## config.mk

```make
export PLATFORM = asap7
export DESIGN_NAME = otter_fetch_prefetch
export DESIGN_NICKNAME = d
export VERILOG_FILES = /design/src/rtl/otter_fetch_prefetch.sv
export SDC_FILE = /design/constraint.sdc
export NUM_CORES = 1
export LEC_CHECK = 0
export BUFFER_PORTS_ARGS = -buffer_cell BUFx2_ASAP7_75t_R
export CAP_MARGIN = 10
export CORE_ASPECT_RATIO = 0.75
export CORE_MARGIN = 1.5
export CORE_UTILIZATION = 55
export CORNER = TC
export CTS_CLUSTER_DIAMETER = 40
export DETAILED_ROUTE_END_ITERATION = 7
export PLACE_DENSITY = 0.83
export SLEW_MARGIN = 20
export SYNTH_ARGS = -nofsm -noshare
export SYNTH_HDL_FRONTEND = slang
export SYNTH_SLANG_ARGS = --single-unit
```

## constraint.sdc

```tcl
# times in ps, capacitances in fF
create_clock -name MEM_CLK -period 310 [get_ports MEM_CLK]
set_input_delay 15.5 -clock MEM_CLK [delete_from_list [all_inputs] [get_ports MEM_CLK]]
set_output_delay 15.5 -clock MEM_CLK [all_outputs]
set_load 2 [all_outputs]
```

## src/rtl/otter_fetch_prefetch.sv

```systemverilog
// Instruction prefetch stage for OTTER_Memory: issues word reads, buffers the
// returned words in a small FIFO and hands them to decode over valid/ready.
module otter_fetch_prefetch #(
  parameter int unsigned            ADDR_WIDTH = 10,
  parameter int unsigned            FIFO_DEPTH = 4,
  parameter logic [ADDR_WIDTH-1:0]  RESET_PC   = '0
) (
  input  logic                  MEM_CLK,
  input  logic                  MEM_RST_N,
  input  logic                  FETCH_EN,
  input  logic                  REDIRECT,
  input  logic [ADDR_WIDTH-1:0] REDIRECT_ADDR,
  output logic [ADDR_WIDTH-1:0] MEM_ADDR,
  input  logic [31:0]           MEM_DOUT,
  output logic                  INSTR_VALID,
  input  logic                  INSTR_READY,
  output logic [31:0]           INSTR,
  output logic [ADDR_WIDTH-1:0] INSTR_PC
);

  localparam int unsigned PTR_W = $clog2(FIFO_DEPTH);
  localparam int unsigned CNT_W = PTR_W + 1;

  typedef enum logic {S_IDLE, S_RUN} state_t;

  state_t                state_q, state_d;
  logic [ADDR_WIDTH-1:0] pc_q;
  logic                  pend_q;
  logic [ADDR_WIDTH-1:0] pend_pc_q;
  logic [31:0]           fifo_instr [FIFO_DEPTH];
  logic [ADDR_WIDTH-1:0] fifo_pc    [FIFO_DEPTH];
  logic [PTR_W-1:0]      rd_ptr_q, wr_ptr_q, rd_next;
  logic [CNT_W-1:0]      count_q, occupancy, cnt_after_pop;
  logic [31:0]           instr_q, head_instr_d;
  logic [ADDR_WIDTH-1:0] instr_pc_q, head_pc_d;
  logic                  issue, push, pop, head_upd;

  always_comb begin
    state_d = state_q;
    case (state_q)
      S_IDLE:  if (FETCH_EN)  state_d = S_RUN;
      S_RUN:   if (!FETCH_EN) state_d = S_IDLE;
      default: state_d = S_IDLE;
    endcase
  end

  // Credit counts the in-flight read so a capture can never overflow the FIFO.
  assign occupancy   = count_q + CNT_W'(pend_q);
  assign issue       = (state_q == S_RUN) && !REDIRECT && (occupancy < CNT_W'(FIFO_DEPTH));
  assign push        = pend_q && !REDIRECT;
  assign pop         = INSTR_VALID && INSTR_READY && !REDIRECT;
  assign INSTR_VALID = (count_q != '0);
  assign MEM_ADDR    = pc_q;
  assign INSTR       = instr_q;
  assign INSTR_PC    = instr_pc_q;

  // Registered head: follows the next entry after a pop, or the incoming word
  // when it lands in an otherwise empty FIFO; holds its value when empty.
  always_comb begin
    rd_next       = rd_ptr_q + PTR_W'(pop);
    cnt_after_pop = count_q - CNT_W'(pop);
    head_upd      = !REDIRECT && ((cnt_after_pop != '0) || push);
    head_instr_d  = instr_q;
    head_pc_d     = instr_pc_q;
    if (cnt_after_pop != '0) begin
      head_instr_d = fifo_instr[rd_next];
      head_pc_d    = fifo_pc[rd_next];
    end else if (push) begin
      head_instr_d = MEM_DOUT;
      head_pc_d    = pend_pc_q;
    end
  end

  always_ff @(posedge MEM_CLK) begin
    if (MEM_RST_N && push) begin
      fifo_instr[wr_ptr_q] <= MEM_DOUT;
      fifo_pc[wr_ptr_q]    <= pend_pc_q;
    end
  end

  always_ff @(posedge MEM_CLK) begin
    if (!MEM_RST_N) begin
      state_q    <= S_IDLE;
      pc_q       <= RESET_PC;
      pend_q     <= 1'b0;
      pend_pc_q  <= '0;
      rd_ptr_q   <= '0;
      wr_ptr_q   <= '0;
      count_q    <= '0;
      instr_q    <= '0;
      instr_pc_q <= '0;
    end else begin
      state_q <= state_d;
      if (REDIRECT) begin
        pc_q     <= REDIRECT_ADDR;
        pend_q   <= 1'b0;
        rd_ptr_q <= '0;
        wr_ptr_q <= '0;
        count_q  <= '0;
      end else begin
        pend_q <= issue;
        if (issue) begin
          pend_pc_q <= pc_q;
          pc_q      <= pc_q + ADDR_WIDTH'(1);
        end
        if (push) wr_ptr_q <= wr_ptr_q + PTR_W'(1);
        if (pop)  rd_ptr_q <= rd_ptr_q + PTR_W'(1);
        count_q <= count_q + CNT_W'(push) - CNT_W'(pop);
        if (head_upd) begin
          instr_q    <= head_instr_d;
          instr_pc_q <= head_pc_d;
        end
      end
    end
  end

endmodule
```

==> flow_summary.json <==
{
  "cp-start-kind": "flop",
  "required_ps": 384,
  "vias": 15400,
  "path_delay_family": "compound AO/OA/AOI/OAI gates",
  "dieWidth_um": 24.5,
  "placedInstanceArea_um2": 199,
  "hold_violations": 0,
  "synth_comb_area_leader": "simple AND/OR/NAND/NOR gates",
  "grt.m3_usage_pct": 23.7,
  "cp-end-kind": "flop",
  "cp_max_fo": 32,
  "worstSkewPairLatency_ps": 85,
  "reg2reg_to": "INSTR[13]$_SDFFE_PN0P_",
  "report.final.slew_viol_count": 0,
  "cts_tree": "done",
  "core_um2": 342,
  "clockBufferDepth": 3,
  "synth_warnings": 1,
  "crit_slowest_cell": "DFFHQNx2",
  "async_reset_ff_share_pct": 0,
  "r2r_cells": 7,
  "cts.sinks": 239,
  "die_h_um": 19.1,
  "finalSetupViolCount": 0,
  "post_synth_num_cell_types": 38,
  "rr_startpoint": "count_q[0]$_SDFF_PP0_",
  "busiest_layer": "M2",
  "finalPower_w": 0.00201,
  "drive_gt1_share_pct": 39.0,
  "synth_nets": 1592,
  "startpoint": "count_q[0]$_SDFF_PP0_",
  "row_count": 59,
  "dr.first_iter.drc_count": 452,
  "viasPerCell": 8.20,
  "arrival_ps": 383,
  "cp_slowest_stage_delay_ps": 72,
  "avgSynthCellArea_um2": 0.124,
  "holdCritStartpoint": "REDIRECT_ADDR[8]",
  "area_delta_synth_final_pct": 13.4,
  "io_buffers": 99,
  "reg2reg_slack_ps": 0.9,
  "grt_pass1_wl_um": 7120,
  "fillCellCount": 1645,
  "setup_ws_ps": 0.854,
  "finalCriticalPeriod_ps": 309,
  "grt.total_usage_pct": 11.4,
  "grt_pass1_vias": 13900,
  "period_share_pct": 99.7,
  "fin_util_pct": 63.3,
  "drc": 0,
  "holdPathEnd": "MEM_ADDR[8]$_SDFFE_PN0P_",
  "numCtsBuffers": 15,
  "synth-compound-area-share_pct": 22.8,
  "totalWireLength_um": 4640,
  "hpwl_um": 2980,
  "leakage_nw": 231,
  "cts.reportedPaths.clkPinSlew_ps": 18,
  "top_level_ports": 100,
  "path_buf_inv": 2,
  "grt_overflow_total": 0,
  "drv_cap": 0,
  "synth-simple-area-share_pct": 29.5,
  "cp_common_cell": "NAND3x2",
  "rsz0062_at_grt": "true",
  "drtAntennaViolNets": 0,
  "ctsHtreeMaxLevel": 1,
  "hp-class": "primary input to flop",
  "synthXorXnorAreaFrac_pct": 0.755,
  "synth_adder_area_share_pct": 0.107,
  "clock-root-buffer": "BUFx8",
  "mostFrequentLayoutCell": "BUFx2",
  "netlist_area_um2": 191,
  "status": "finished, final reports clean",
  "setup.worst_path.class": "flop to flop",
  "dpl_worst_slack_ps": 6.62,
  "ir_worst_vdd_mv": 5.56,
  "tightest_slew_ps": 145,
  "wire_per_inst_um": 2.46,
  "max_freq_ghz": 3.23,
  "design.die.area_um2": 470,
  "slew_headroom_pct": 54.6,
  "dr.pass1.iters": 4,
  "diodes": 0,
  "hold_depth": 5,
  "synthCells": 1544,
  "nets": 1806,
  "p_per_area_nw_per_um2": 9280,
  "place_congestion": 0.564,
  "finClkSkew_ps": 7.81,
  "synthFlopType": "DFFHQNx1",
  "seq_area_frac_synth_pct": 36.4,
  "path_cells": "NAND3x2, NAND3x2, BUFx10, BUFx3, OAI21x1, OA211x2, AO221x2",
  "final_cell_mix": "BUFx2 (259), DFFHQNx1 (236), INVx1 (157), AND2x2 (149), AO21x1 (134)",
  "use_m2_pct": 27.0,
  "final_area_um2": 217,
  "ys_ff_latch": 239,
  "setup_tns_ps": 0,
  "initial_core_util_pct": 55.9,
  "grtUsagem4_pct": 2.85,
  "grt_max_degree": 51
}
==> final cells by class <==
cell class | count | area (um2) | area share [%]
Clock buffer | 23 | 5.39 | 2.49
Clock inverter | 3 | 0.700 | 0.323
Inverter | 159 | 7.00 | 3.23
Multi-Input combinational cell | 1002 | 102 | 46.9
Sequential cell | 239 | 69.7 | 32.2
Tap cell | 118 | 3.44 | 1.59
Timing Repair Buffer | 341 | 28.9 | 13.3
==> where the power goes <==
part | switching (W) | internal (W) | total (W)
Sequential | 0.0000484 | 0.000995 | 0.00104
Clock | 0.000344 | 0.000370 | 0.000713
Combinational | 0.000114 | 0.000141 | 0.000255
==> worst reg2reg max path: cells and delay by family (launching register included) <==
| kind | cells | stage delay, ps |
|---|---|---|
| buffers and inverters | 2 | 86 |
| and+or+nand+nor | 2 | 60 |
| AOI/OAI and AO/OA | 3 | 81 |
| DFF | 1 | 72 |
==> state kept, by name (all words and copies together), names as in the netlist <==
register    count
state_q         1
pend_pc_q      10
pend_q          1
INSTR_PC       10
fifo_instr    128
fifo_pc        40
INSTR          32
count_q         3
wr_ptr_q        2
rd_ptr_q        2
MEM_ADDR       10
==> routing by layer <==
metal / vias up / share of wire (%) / wire, um
M1: 5774 / - / -
M2: 8270 / 35 / 1630
M3: 1279 / 48 / 2230
M4: 125 / 15 / 676
M5: 0 / 2.0 / 95
M6: 0 / 0 / 0
M7: - / 0 / 0
==> worst max-delay path by stage <==
stage                                  end  slack [ps]  depth (start not counted)
floorplan            count_q[2]$_SDFF_PP0_          -8                          8
global placement     INSTR[6]$_SDFFE_PN0P_           8                          6
detailed placement   INSTR[3]$_SDFFE_PN0P_           7                          6
CTS                 INSTR[13]$_SDFFE_PN0P_           4                          6
global route         count_q[2]$_SDFF_PP0_          -4                          8
finish              INSTR[13]$_SDFFE_PN0P_         0.9                          7
==> Yosys cell counts (2+ instances only) <==
library cell	count	area share, %
NAND3x2	2	0.30
BUFx4f	2	0.12
OR3x1	86	3.9
BUFx6f	2	0.15
OR4x1	49	2.6
OA21x2	56	3.0
DFFHQNx1	239	36
AOI22x1	41	3.1
OR5x1	3	0.18
AO32x1	9	0.55
XOR2x2	3	0.25
OA211x2	48	2.9
AO221x2	38	3.2
AND4x1	7	0.37
AO21x1	134	6.1
BUFx2	111	4.2
AND3x1	88	4.0
OA31x2	7	0.80
AND2x2	149	6.8
BUFx3	18	0.82
XNOR2x2	6	0.50
AOI21x1	2	0.12
BUFx10	2	0.21
BUFx12f	9	1.2
OAI21x1	41	2.5
AO221x1	5	0.38
AND5x1	42	2.6
NOR2x1	86	3.9
INVx1	158	3.6
OR2x2	3	0.14
NAND2x1	91	4.2
==> what timing repair did <==
action                                 CTS  global route
gates resized for setup                  0             6
hold buffers                           156             0
endpoints found under the hold margin  179             0
setup endpoints to repair                0            22
setup buffers                            0             2
==> stage by stage <==
stage                     hold WS (ps)  cells
after detailed placement          38.3   1701
after CTS                        0.326   1883
final                             3.44   1885
after floorplan                   21.5   1544
after global routing              2.93   1885
after global placement            38.3   1701
==> kinds of logic (layout without fill, tap and decap cells) <==
group / after synthesis / after routing
fa+ha+maj: 1 / 1
simple gates: 610 / 610
compound gates: 382 / 382
xor+xnor: 9 / 9
flops: 239 / 239
buf+inv: 303 / 526
No activity file was read; power rests on OpenSTA's default activity.
